### src/rtl/alu_issue_ctrl.sv
// Initiator-side ALU issue controller: accepts R-type commands, drives the ALU, returns its result.
// Optional macro ALU_ILLEGAL_TRAP_EN: unsupported funct answered at once with rsp_illegal, ALU untouched.
module alu_issue_ctrl #(
   parameter int unsigned SETTLE_CYCLES  = 1,
   parameter logic [3:0]  ILLEGAL_OPCODE = 4'b1111,
   localparam int unsigned DATA_W  = 32,
   localparam int unsigned FUNCT_W = 6,
   localparam int unsigned OP_W    = 4
) (
   input  logic               clk,
   input  logic               reset_n,
   input  logic               cmd_valid,
   output logic               cmd_ready,
   input  logic [FUNCT_W-1:0] cmd_funct,
   input  logic [DATA_W-1:0]  cmd_rs,
   input  logic [DATA_W-1:0]  cmd_rt,
   output logic [DATA_W-1:0]  alu_rs,
   output logic [DATA_W-1:0]  alu_rt,
   output logic [OP_W-1:0]    alu_opcode,
   input  logic [DATA_W-1:0]  alu_data_out,
   input  logic               alu_zero,
   output logic               rsp_valid,
   input  logic               rsp_ready,
   output logic [DATA_W-1:0]  rsp_data,
   output logic               rsp_zero,
   output logic               rsp_illegal,
   output logic               busy
);

   localparam int unsigned CNT_W = 4;
   localparam logic [CNT_W-1:0]   CNT_LOAD  = CNT_W'(SETTLE_CYCLES - 1);
   localparam logic [FUNCT_W-1:0] FUNCT_ADD = 6'h20;
   localparam logic [FUNCT_W-1:0] FUNCT_SUB = 6'h22;
   localparam logic [FUNCT_W-1:0] FUNCT_MUL = 6'h18;
   localparam logic [OP_W-1:0]    OP_ADD    = 4'b0000;
   localparam logic [OP_W-1:0]    OP_SUB    = 4'b0001;
   localparam logic [OP_W-1:0]    OP_MUL    = 4'b0010;

   typedef enum logic [1:0] {S_IDLE = 2'd0, S_EXEC = 2'd1, S_RESP = 2'd2} state_e;

   state_e              state_q, state_d;
   logic [CNT_W-1:0]    cnt_q, cnt_d;
   logic [DATA_W-1:0]   alu_rs_q, alu_rs_d, alu_rt_q, alu_rt_d;
   logic [OP_W-1:0]     alu_op_q, alu_op_d;
   logic                rsp_valid_q, rsp_valid_d;
   logic [DATA_W-1:0]   rsp_data_q, rsp_data_d;
   logic                rsp_zero_q, rsp_zero_d;
   logic                cmd_ready_q, cmd_ready_d;
   logic                busy_q, busy_d;
   logic [OP_W-1:0]     dec_op_c;
   logic                accept_c;
   logic                trap_c;

   // funct -> ALU opcode
   always_comb begin
      dec_op_c = ILLEGAL_OPCODE;
      case (cmd_funct)
         FUNCT_ADD: dec_op_c = OP_ADD;
         FUNCT_SUB: dec_op_c = OP_SUB;
         FUNCT_MUL: dec_op_c = OP_MUL;
         default:   dec_op_c = ILLEGAL_OPCODE;
      endcase
   end

   assign accept_c = cmd_valid && (state_q == S_IDLE);

`ifdef ALU_ILLEGAL_TRAP_EN
   logic rsp_ill_q, rsp_ill_d;

   assign trap_c = accept_c && (cmd_funct != FUNCT_ADD) && (cmd_funct != FUNCT_SUB)
                   && (cmd_funct != FUNCT_MUL);

   always_ff @(posedge clk or negedge reset_n) begin
      if (!reset_n) rsp_ill_q <= 1'b0;
      else          rsp_ill_q <= rsp_ill_d;
   end

   // Flag follows the response payload: set on a trap, cleared on any ALU capture
   always_comb begin
      rsp_ill_d = rsp_ill_q;
      if (trap_c)                                      rsp_ill_d = 1'b1;
      else if ((state_q == S_EXEC) && (cnt_q == '0))   rsp_ill_d = 1'b0;
   end

   assign rsp_illegal = rsp_ill_q;
`else
   assign trap_c      = 1'b0;
   assign rsp_illegal = 1'b0;
`endif

   // State and datapath registers
   always_ff @(posedge clk or negedge reset_n) begin
      if (!reset_n) begin
         state_q     <= S_IDLE;
         cnt_q       <= '0;
         alu_rs_q    <= '0;
         alu_rt_q    <= '0;
         alu_op_q    <= ILLEGAL_OPCODE;
         rsp_valid_q <= 1'b0;
         rsp_data_q  <= '0;
         rsp_zero_q  <= 1'b0;
         cmd_ready_q <= 1'b1;
         busy_q      <= 1'b0;
      end else begin
         state_q     <= state_d;
         cnt_q       <= cnt_d;
         alu_rs_q    <= alu_rs_d;
         alu_rt_q    <= alu_rt_d;
         alu_op_q    <= alu_op_d;
         rsp_valid_q <= rsp_valid_d;
         rsp_data_q  <= rsp_data_d;
         rsp_zero_q  <= rsp_zero_d;
         cmd_ready_q <= cmd_ready_d;
         busy_q      <= busy_d;
      end
   end

   // Next-state logic
   always_comb begin
      state_d = state_q;
      case (state_q)
         S_IDLE: begin
            if (trap_c)        state_d = S_RESP;
            else if (accept_c) state_d = S_EXEC;
         end
         S_EXEC:  if (cnt_q == '0) state_d = S_RESP;
         S_RESP:  if (rsp_ready)   state_d = S_IDLE;
         default: state_d = S_IDLE;
      endcase
   end

   // Output / datapath next values; ALU operands change only on a non-trapped accept
   always_comb begin
      cnt_d       = cnt_q;
      alu_rs_d    = alu_rs_q;
      alu_rt_d    = alu_rt_q;
      alu_op_d    = alu_op_q;
      rsp_valid_d = rsp_valid_q;
      rsp_data_d  = rsp_data_q;
      rsp_zero_d  = rsp_zero_q;
      cmd_ready_d = (state_d == S_IDLE);
      busy_d      = (state_d != S_IDLE);
      case (state_q)
         S_IDLE: begin
            if (trap_c) begin
               rsp_valid_d = 1'b1;
               rsp_data_d  = '0;
               rsp_zero_d  = 1'b0;
            end else if (accept_c) begin
               alu_rs_d = cmd_rs;
               alu_rt_d = cmd_rt;
               alu_op_d = dec_op_c;
               cnt_d    = CNT_LOAD;
            end
         end
         S_EXEC: begin
            if (cnt_q != '0) begin
               cnt_d = cnt_q - CNT_W'(1);
            end else begin
               rsp_data_d  = alu_data_out;
               rsp_zero_d  = (alu_op_q == OP_SUB) && alu_zero;
               rsp_valid_d = 1'b1;
            end
         end
         S_RESP:  if (rsp_ready) rsp_valid_d = 1'b0;
         default: ;
      endcase
   end

   assign cmd_ready  = cmd_ready_q;
   assign busy       = busy_q;
   assign alu_rs     = alu_rs_q;
   assign alu_rt     = alu_rt_q;
   assign alu_opcode = alu_op_q;
   assign rsp_valid  = rsp_valid_q;
   assign rsp_data   = rsp_data_q;
   assign rsp_zero   = rsp_zero_q;

endmodule

### config.mk
export PLATFORM = asap7
export DESIGN_NAME = alu_issue_ctrl
export DESIGN_NICKNAME = d
export VERILOG_FILES = /design/src/rtl/alu_issue_ctrl.sv
export SDC_FILE = /design/constraint.sdc
export NUM_CORES = 1
export LEC_CHECK = 0
export BUFFER_PORTS_ARGS = -buffer_cell BUFx2_ASAP7_75t_R
export CAP_MARGIN = 0
export CORE_MARGIN = 1.2
export CORE_UTILIZATION = 54
export CORNER = WC
export CTS_CLUSTER_DIAMETER = 25
export DETAILED_ROUTE_END_ITERATION = 16
export PLACE_DENSITY = 0.85
export SYNTH_ARGS = -nofsm -noshare
export SYNTH_HDL_FRONTEND = slang
export SYNTH_SLANG_ARGS = --single-unit
export TNS_END_PERCENT = 20
### constraint.sdc
# times in ps, capacitances in fF
create_clock -name clk -period 500 [get_ports clk]
set_input_delay 25 -clock clk [delete_from_list [all_inputs] [get_ports clk]]
set_output_delay 25 -clock clk [all_outputs]
set_load 2 [all_outputs]
==> results of run 1 <==
kinds of logic after synthesis:
logic type             after synthesis  synth area share (%)
buffers and inverters              134                  9.94
AO/OA/AOI/OAI                      110                  14.5
flip-flops                         109                  59.8
AND/OR/NAND/NOR                    119                  15.6
other                                2                 0.127
stage by stage:
| stage | setup WS, ps | hold slack (ps) | power (W) |
|---|---|---|---|
| floorplan | 151 | -17.8 | 0.000669 |
| global placement | 94.6 | 71.8 | 0.000797 |
| detailed placement | 84.4 | 71.3 | 0.000805 |
| CTS | 77.4 | 0.531 | 0.000916 |
| global route | 55.5 | -0.0485 | 0.000959 |
| finish | 69.4 | 2.64 | 0.000928 |
critical path, delay by kind of cell, from the launching register on:
kind	cells	cell delay (ps)
buffers and inverters	2	123
and+or+nand+nor	2	112
DFF	1	111
AOI/OAI and AO/OA	1	47
registers in the layout (all words and copies together) (netlist names):
name and flops:
cmd_ready 1, rsp_valid 1, alu_rs 32, rsp_zero 1, cnt_q 4, alu_rt 32, state_q 2, alu_opcode 3
busy 1, rsp_data 32
per-layer routing:
metal	routed length (µm)	track usage, %	vias to the layer above
M1	-	-	2224
M2	592	25.1	3126
M3	914	22.3	622
M4	313	4.76	113
M5	100	4.17	0
M6	0	0	0
M7	0	0	-
cells in the mapped netlist, drive strengths merged (2+ instances only):
cell type | n | share of area [%]
DFFASRHQN | 109 | 60
AO21 | 100 | 13
AND2 | 96 | 12
AND3 | 5 | 0.99
NAND2 | 5 | 0.63
OR2 | 4 | 0.51
OAI21 | 2 | 0.34
INV | 110 | 7.0
OR3 | 6 | 0.76
OA21 | 4 | 0.59
BUF | 24 | 3.0
worst paths after layout:
kind | startpoint | end | slack, ps | cells past startpoint
setup / recovery | state_q[0] | rsp_data[22] | 69 | 5
hold / removal | cmd_valid | alu_opcode[2] | 3 | 3
setup reg to reg | state_q[0] | rsp_data[22] | 69 | 5
hold reg to reg | cnt_q[3] | cnt_q[3] | 87 | 1
max in group asynchronous | reset_n | alu_rt[22] | 394 | 5
min in group asynchronous | reset_n | alu_rt[20] | 43 | 5
report_power, final:
group / internal, W / switching (W)
logic: 0.000219 / 0.000244
registers: 0.000328 / 0.0000319
clock network: 0.0000410 / 0.0000627
final cells by class:
type	count	area (µm²)
tap	82	2.39
inverter	110	4.81
clock buffer	12	1.37
sequential	109	41.3
timing repair buffer	363	26.8
multi-input combinational	229	20.8
fill	497	21.7
tie	110	4.81
clock inverter	3	0.233
timing repair:
| item | in CTS | in global routing |
|---|---|---|
| setup endpoints to repair | 0 | 0 |
| endpoints found under the hold margin | 152 | 40 |
| hold buffers | 105 | 40 |
==> summary.md, run 1 <==
| Metric | Value |
|---|---|
| Outcome | `finished, final reports clean` |
| MaxCap Viol Count | `0` |
| HPWL after DPL | `1.23 mm` |
| Layout Nets | `1039` |
| Non-Filler Instances | `1018` |
| Synth Flop Type | `DFFASRHQNx1` |
| Setup TNS Final | `0 ps` |
| F_max | `2320 MHz` |
| Post-layout min period | `431 ps` |
| Skew final | `6.38 ps` |
| Pwr dens | `9040 nW/µm²` |
| RSZ-0062 raised after global routing | `no` |
| Most frequent cells in the layout | `356 x BUFx2, 110 x INVx1, 109 x DFFASRHQNx1, 109 x TIEHIx1, 96 x AND2x2` |
| Synth warn | `1` |
| Number of port buffers | `210` |
| Slew Limit Fails | `0` |
| Grt ovf | `0` |
| Commonest non-fill, non-tap cell in the layout | `BUFx2` |
| Synthesized flop and latch total | `109` |
| CP endpoint kind | `flip-flop` |
| CTS tree | `built` |
| DP Area | `90.3 µm²` |
| Tcrit/Tclk final | `86.1%` |
| Endpoints failing hold | `0` |
| Worst Max-Slew Pin Slew | `184 ps` |
| Leakage power | `1040 nW` |
| Std-Cell Rows | `41` |
| Initial Utilization | `55.6%` |
| Crit path DAT | `499 ps` |
| Clock sink count | `109` |
| Cell breakdown of the critical path | `INVx1 > AND2x2 > NAND2x1 > BUFx5 > AO21x2` |
| Area grow syn2layout | `48.5%` |
| Hold WC Path Type | `input port to flip-flop` |
| Clock Latency Late Sink | `96 ps` |
| Crit path kind | `flip-flop to flip-flop` |
| Number of global-route vias before repair | `5603` |
| All-Layer GR Usage | `11.4%` |
| Top-Level Pins | `212` |
| Crit path max fanout | `26` |
| Post-detailed-route via-to-cell ratio | `5.98` |
| Htree depth | `3` |
| Seq/Total Area, Yosys | `59.8%` |
| Worst Path Required | `569 ps` |
| WL/cell | `1.89 µm` |
| Layout cell share with drive strength beyond 1 | `52.6%` |
| Clock Path Buffers | `2` |
| Die footprint | `188 µm²` |
| DR pass1 iterations | `4` |
| Largest net degree at the start of global routing | `70` |
| Total Wirelength | `1.92 mm` |
| Fin util | `82.5%` |
| Final setup fails | `0` |
| Die height | `13.7 µm` |
| Core area | `124 µm²` |
| CTS Buf Count | `9` |
| Max incr delay on CP | `111 ps` |
| Mapped cell area | `69.1 µm²` |
| Synth Area per Inst | `0.146 µm²` |
| N_diodes | `0` |
| Final Cell Area | `103 µm²` |
| Synth cell types | `26` |
| Ys async rst share | `100%` |
| Worst vdd ir | `7.27 mV` |
| Critical Path Start Type | `flip-flop` |
| First-pass GRT wire length | `2.80 mm` |
| Clock transition at path regs | `45 ps` |
| Placer Congestion | `0.566` |
| Headroom to the max-slew limit | `42.4%` |
| Crit-path slowest cell | `DFFASRHQNx1` |
| First DRT Iteration DRCs | `165` |
| DP Cell Count | `858` |
| DIE WIDTH | `13.7 µm` |
| CTS Root Cell | `BUFx4` |
| # DRC | `0` |
| ANT nets after route | `0` |
| Via count | `6085` |
| Post-CTS Setup Bufs | `0` |
| Post-synthesis cell count | `474` |
(Power assumes the default switching activity.)
==> run 2: changes to the inputs <==
--- a/config.mk
+++ b/config.mk
@@ -5,9 +5,9 @@
 export SDC_FILE = /design/constraint.sdc
 export NUM_CORES = 1
 export LEC_CHECK = 0
+export ABC_CLOCK_PERIOD_IN_PS = 500
 export BUFFER_PORTS_ARGS = -buffer_cell BUFx2_ASAP7_75t_R
 export CAP_MARGIN = 0
-export CORE_MARGIN = 1.2
 export CORE_UTILIZATION = 54
 export CORNER = WC
 export CTS_CLUSTER_DIAMETER = 25
==> summary.md, run 2 (synthesis results as in run 1) <==
| Metric | Value |
|---|---|
| Outcome | `finished, final reports clean (unchanged)` |
| DP Cell Count | `857 (was 858)` |
| All-Layer GR Usage | `12.1% (was 11.4%)` |
| Number of global-route vias before repair | `5667 (was 5603)` |
| Crit-path slowest cell | `DFFASRHQNx1 (unchanged)` |
| Post-layout min period | `427 ps (was 431 ps)` |
| Skew final | `9.05 ps (was 6.38 ps)` |
| Total Wirelength | `1.88 mm (was 1.92 mm)` |
| Top-Level Pins | `212 (unchanged)` |
| First-pass GRT wire length | `2.77 mm (was 2.80 mm)` |
| N_diodes | `0 (unchanged)` |
| CTS tree | `built (unchanged)` |
| F_max | `2340 MHz (was 2320 MHz)` |
| DIE WIDTH | `13.3 µm (was 13.7 µm)` |
| Placer Congestion | `0.564 (was 0.566)` |
| Crit path DAT | `494 ps (was 499 ps)` |
| ANT nets after route | `0 (unchanged)` |
| Worst Max-Slew Pin Slew | `220 ps (was 184 ps)` |
| Crit path max fanout | `24 (was 26)` |
| Area grow syn2layout | `49.3% (was 48.5%)` |
| Clock Path Buffers | `2 (unchanged)` |
| Via count | `6135 (was 6085)` |
| WL/cell | `1.83 µm (was 1.89 µm)` |
| CP endpoint kind | `flip-flop (unchanged)` |
| CTS Root Cell | `BUFx4 (unchanged)` |
| Area of the multi-input gates | `20.8 µm² (unchanged)` |
| RSZ-0062 raised after global routing | `no (unchanged)` |
| Initial Utilization | `55.3% (was 55.6%)` |
| Clock sink count | `109 (unchanged)` |
| Clock transition at path regs | `43 ps (was 45 ps)` |
| Endpoints failing hold | `0 (unchanged)` |
| Worst Path Required | `567 ps (was 569 ps)` |
| MaxCap Viol Count | `0 (unchanged)` |
| Post-detailed-route via-to-cell ratio | `5.97 (was 5.98)` |
| Final setup fails | `0 (unchanged)` |
| CTS Buf Count | `9 (unchanged)` |
| First DRT Iteration DRCs | `134 (was 165)` |
| Std-Cell Rows | `41 (unchanged)` |
| # DRC | `0 (unchanged)` |
| Htree depth | `3 (unchanged)` |
| Post-cts resize count | `0` |
| CP bufs+invs | `2 (unchanged)` |
| Grt ovf | `0 (unchanged)` |
| Layout cell share with drive strength beyond 1 | `53.0% (was 52.6%)` |
| Tcrit/Tclk final | `85.4% (was 86.1%)` |
| M3 Wirelength | `916 µm (was 914 µm)` |
| Most frequent cells in the layout | `368 x BUFx2, 110 x INVx1, 109 x DFFASRHQNx1, 109 x TIEHIx1, 96 x AND2x2 (was 356 x BUFx2, 110 x INVx1, 109 x DFFASRHQNx1, 109 x TIEHIx1, 96 x AND2x2)` |
| Leakage power | `1040 nW (about the same)` |
| Worst vdd ir | `7.61 mV (was 7.27 mV)` |
| Core area | `125 µm² (was 124 µm²)` |
| Cell breakdown of the critical path | `INVx1 > AND2x2 > NAND2x1 > BUFx6f > AO21x2 (was INVx1 > AND2x2 > NAND2x1 > BUFx5 > AO21x2)` |
| Die height | `13.3 µm (was 13.7 µm)` |
| Commonest non-fill, non-tap cell in the layout | `BUFx2 (unchanged)` |
| Clock Latency Late Sink | `98 ps (was 96 ps)` |
| Worst slack at placement | `82.8 ps (was 84.4 ps)` |
| Setup TNS Final | `0 ps (unchanged)` |
| Max incr delay on CP | `111 ps (about the same)` |
| Headroom to the max-slew limit | `31.3% (was 42.4%)` |
| Critical Path Start Type | `flip-flop (unchanged)` |
| Post-CTS Setup Bufs | `0 (unchanged)` |
| Die footprint | `177 µm² (was 188 µm²)` |
| CP top delay family | `simple AND/OR/NAND/NOR gates (was buffers and inverters)` |
| Number of port buffers | `210 (unchanged)` |
| # fillers | `534 (was 497)` |
| HPWL after DPL | `1.19 mm (was 1.23 mm)` |
| Layout Nets | `1048 (was 1039)` |
| Pwr dens | `9040 nW/µm² (about the same)` |
| Post-CTS Hold Buffers | `107 (was 105)` |
| Slew Limit Fails | `0 (unchanged)` |
| Worst setup margin | `73.1 ps (was 69.4 ps)` |
| Non-Filler Instances | `1027 (was 1018)` |
| Largest net degree at the start of global routing | `70 (unchanged)` |
| M4 wire length | `284 µm (was 313 µm)` |
| Hold Slack | `4.53 ps (was 2.64 ps)` |
| Hold WC Path Type | `input port to flip-flop (unchanged)` |
| Reg area | `41.3 µm² (unchanged)` |
| DR pass1 iterations | `4 (unchanged)` |
| Routed length on M2 | `565 µm (was 592 µm)` |
| Crit path kind | `flip-flop to flip-flop (unchanged)` |
run 2: routing by layer:
layer,part of all wire (%),global-route usage (%),up-vias
M6,0,0,0
M5,6.0,4.75,0
M1,-,-,2242
M4,15,4.86,112
M3,49,24.1,623
M7,0,0,-
M2,30,26.4,3158
run 2: metrics by stage:
step                      utilization (%)  instance area [µm²]  power [W]
final                                82.6                  103   0.000933
after global routing                 82.6                  103   0.000964
after CTS                            79.8                 99.7   0.000920
after detailed placement             72.2                 90.2   0.000803
after global placement               72.2                 90.2   0.000794
after floorplan                         -                 73.8   0.000669
run 2: power breakdown:
| group | internal, W | switching [W] | total, W |
|---|---|---|---|
| combinational | 0.000219 | 0.000244 | 0.000463 |
| clock | 0.0000470 | 0.0000622 | 0.000109 |
| sequential | 0.000328 | 0.0000314 | 0.000360 |
| total | 0.000594 | 0.000337 | 0.000933 |
run 2: cell type report:
type	count	area share, %
flip-flops and latches	109	40.0
well taps	82	2.32
clock inverters	2	0.170
multi-input cells	229	20.2
inverters	110	4.66
tie cells	110	4.66
clock buffers	13	1.53
repair buffers	372	26.4
run 2: final timing paths:
kind | start | endpoint | slack [ps] | cells past startpoint
setup / recovery | state_q[0] | rsp_data[23] | 73 | 5
hold / removal | cmd_rs[12] | alu_rs[12] | 5 | 4
setup reg to reg | state_q[0] | rsp_data[23] | 73 | 5
hold reg to reg | cnt_q[3] | cnt_q[3] | 89 | 1
max in group asynchronous | reset_n | busy | 335 | 4
min in group asynchronous | reset_n | alu_rs[18] | 9 | 3
run 2: tightest hold or removal path, cell delays in order:
cell and delay, ps:
BUFx2 23, BUFx2 26, AND2x2 29, AO21x1 26
==> run 3: changes to the inputs <==
--- a/config.mk
+++ b/config.mk
@@ -8,11 +8,13 @@
 export ABC_CLOCK_PERIOD_IN_PS = 500
 export BUFFER_PORTS_ARGS = -buffer_cell BUFx2_ASAP7_75t_R
 export CAP_MARGIN = 0
-export CORE_UTILIZATION = 54
+export CELL_PAD_IN_SITES_DETAIL_PLACEMENT = 0
+export CELL_PAD_IN_SITES_GLOBAL_PLACEMENT = 1
+export CORE_UTILIZATION = 42
 export CORNER = WC
 export CTS_CLUSTER_DIAMETER = 25
 export DETAILED_ROUTE_END_ITERATION = 16
-export PLACE_DENSITY = 0.85
+export PLACE_DENSITY = 0.86
 export SYNTH_ARGS = -nofsm -noshare
 export SYNTH_HDL_FRONTEND = slang
 export SYNTH_SLANG_ARGS = --single-unit
==> summary.md, run 3 (synthesis results as in run 1) <==
| Metric | Value |
|---|---|
| Total Power | `0.000927 W (was 0.000933 W)` |
| Layout Nets | `1073 (was 1048)` |
| RSZ-0062 raised after global routing | `no (unchanged)` |
| WL/cell | `1.64 µm (was 1.83 µm)` |
| MaxCap Viol Count | `0 (unchanged)` |
| CTS Buf Count | `9 (unchanged)` |
| F_max | `2470 MHz (was 2340 MHz)` |
| Critical Path Start Type | `flip-flop (unchanged)` |
| Area grow syn2layout | `52.5% (was 49.3%)` |
| Skew final | `6.49 ps (was 9.05 ps)` |
| Grt ovf | `0 (unchanged)` |
| ANT nets after route | `0 (unchanged)` |
| Placer Congestion | `0.587 (was 0.564)` |
| Outcome | `finished, final reports clean (unchanged)` |
| Worst vdd ir | `2.43 mV (was 7.61 mV)` |
| DIE WIDTH | `14.8 µm (was 13.3 µm)` |
| N_diodes | `0 (unchanged)` |
| Reg2reg path depth | `3 (was 5)` |
| Post-cts resize count | `0 (unchanged)` |
| Leakage power | `1070 nW (was 1040 nW)` |
| Reg2reg setup slack | `94 ps (was 73 ps)` |
| Pwr dens | `8800 nW/µm² (was 9040 nW/µm²)` |
| Commonest non-fill, non-tap cell in the layout | `BUFx2 (unchanged)` |
| Clock sink count | `109 (unchanged)` |
| Initial Utilization | `42.6% (was 55.3%)` |
| Crit-path slowest cell | `DFFASRHQNx1 (unchanged)` |
| # fillers | `819 (was 534)` |
| Cell breakdown of the critical path | `AND3x4 > AND2x2 > AO21x1 (was INVx1 > AND2x2 > NAND2x1 > BUFx6f > AO21x2)` |
| CTS tree | `built (unchanged)` |
| Number of global-route vias before repair | `5651 (was 5667)` |
| Worst setup margin | `94.3 ps (was 73.1 ps)` |
| Sequential power share | `38.8% (was 38.6%)` |
| Endpoints failing hold | `0 (unchanged)` |
| Worst Path Required | `567 ps (about the same)` |
| All-Layer GR Usage | `9.50% (was 12.1%)` |
| Die footprint | `220 µm² (was 177 µm²)` |
| Worst slack at placement | `99.4 ps (was 82.8 ps)` |
| Crit path DAT | `473 ps (was 494 ps)` |
| Crit path kind | `flip-flop to flip-flop (unchanged)` |
| First-pass GRT wire length | `2.74 mm (was 2.77 mm)` |
| Headroom to the max-slew limit | `31.2% (was 31.3%)` |
| CP endpoint kind | `flip-flop (unchanged)` |
| DP Cell Count | `868 (was 857)` |
| Logic pwr share | `49.4% (was 49.7%)` |
| Sw Ratio | `35.5% (was 36.2%)` |
| P_int | `0.000597 W (was 0.000594 W)` |
| Number of port buffers | `210 (unchanged)` |
| NetSw | `0.000330 W (was 0.000337 W)` |
| Core area | `162 µm² (was 125 µm²)` |
| First DRT Iteration DRCs | `133 (was 134)` |
| Post-layout min period | `406 ps (was 427 ps)` |
| Layout cell share with drive strength beyond 1 | `54.3% (was 53.0%)` |
| Clock Latency Late Sink | `95 ps (was 98 ps)` |
| CTS Root Cell | `BUFx4 (unchanged)` |
| Hold WC Path Type | `input port to async pin (was input port to flip-flop)` |
| Htree depth | `3 (unchanged)` |
| Post-CTS Setup Bufs | `0 (unchanged)` |
| Tcrit/Tclk final | `81.1% (was 85.4%)` |
| Final setup fails | `0 (unchanged)` |
| Non-Filler Instances | `1065 (was 1027)` |
| Post-CTS Hold Buffers | `128 (was 107)` |
| Post-detailed-route via-to-cell ratio | `5.68 (was 5.97)` |
| Clock Power Share | `11.8% (was 11.7%)` |
| DR pass1 iterations | `4 (unchanged)` |
| Total Wirelength | `1.75 mm (was 1.88 mm)` |
| Slew Limit Fails | `0 (unchanged)` |
| Setup TNS Final | `0 ps (unchanged)` |
| HPWL after DPL | `1.18 mm (was 1.19 mm)` |
| # DRC | `0 (unchanged)` |
| Clock Path Buffers | `2 (unchanged)` |
| Largest net degree at the start of global routing | `70 (unchanged)` |
| Clock transition at path regs | `44 ps (was 43 ps)` |
| Worst Max-Slew Pin Slew | `220 ps (about the same)` |
| Std-Cell Rows | `47 (was 41)` |
| Via count | `6045 (was 6135)` |
| Top-Level Pins | `212 (unchanged)` |
| Most frequent cells in the layout | `396 x BUFx2, 110 x INVx1, 109 x DFFASRHQNx1, 109 x TIEHIx1, 96 x AND2x2 (was 368 x BUFx2, 110 x INVx1, 109 x DFFASRHQNx1, 109 x TIEHIx1, 96 x AND2x2)` |
| Crit path max fanout | `69 (was 24)` |
| Max incr delay on CP | `137 ps (was 111 ps)` |
| Die height | `14.8 µm (was 13.3 µm)` |
[run 3: changes by cell type in the layout (fill, tap and decap cells not counted), sizes merged]
cell / delta
BUF: +26
[run 3: metrics by stage]
step                utilization, %  hold slack, ps  cell area [µm²]
floorplan                        -           -17.8             73.8
detailed placement            55.7            70.5             90.4
CTS                           62.5           0.106              102
global placement              55.7            69.3             90.4
finish                        64.9            4.95              105
global route                  64.9          -0.528              105
[run 3: layer usage]
metal	track usage, %	vias up	routed length, µm
M6	0	0	0
M2	22.5	3155	650
M1	-	2293	-
M4	3.77	98	231
M5	3.61	0	85
M7	0	-	0
M3	17.2	499	779
[run 3: path summary, 6_finish.rpt]
kind,endpoint,startpoint
worst max-delay path,alu_rs[28],state_q[1]
worst min-delay path,alu_rs[21],reset_n
worst max register to register,alu_rs[28],state_q[1]
worst min register to register,cnt_q[3],cnt_q[3]
max in group asynchronous,rsp_data[11],reset_n
min in group clk,alu_rs[30],cmd_rs[30]
[run 3: power groups by stage]
stage	clock network (W)	logic, W	registers (W)
detailed placement	0	0.000436	0.000366
CTS	0.000112	0.000452	0.000360
floorplan	0	0.000308	0.000361
finish	0.000109	0.000458	0.000360
global placement	0	0.000432	0.000364
global route	0.000118	0.000482	0.000364
[run 3: worst max-delay path, delay by kind of cell (launching register included)]
family / cells / cell delay, ps
flip-flops: 1 / 137
AND/OR/NAND/NOR: 2 / 186
AO/OA/AOI/OAI: 1 / 27
[run 3: final cells by class]
| cell class | count | area (µm²) | area share [%] |
|---|---|---|---|
| clock inverters | 2 | 0.160 | 0.152 |
| clock buffers | 14 | 1.65 | 1.56 |
| inverters | 110 | 4.81 | 4.56 |
| tie cells | 110 | 4.81 | 4.56 |
| flip-flops and latches | 109 | 41.3 | 39.2 |
| multi-input cells | 229 | 20.8 | 19.8 |
| repair buffers | 397 | 29.1 | 27.6 |
| well taps | 94 | 2.74 | 2.60 |
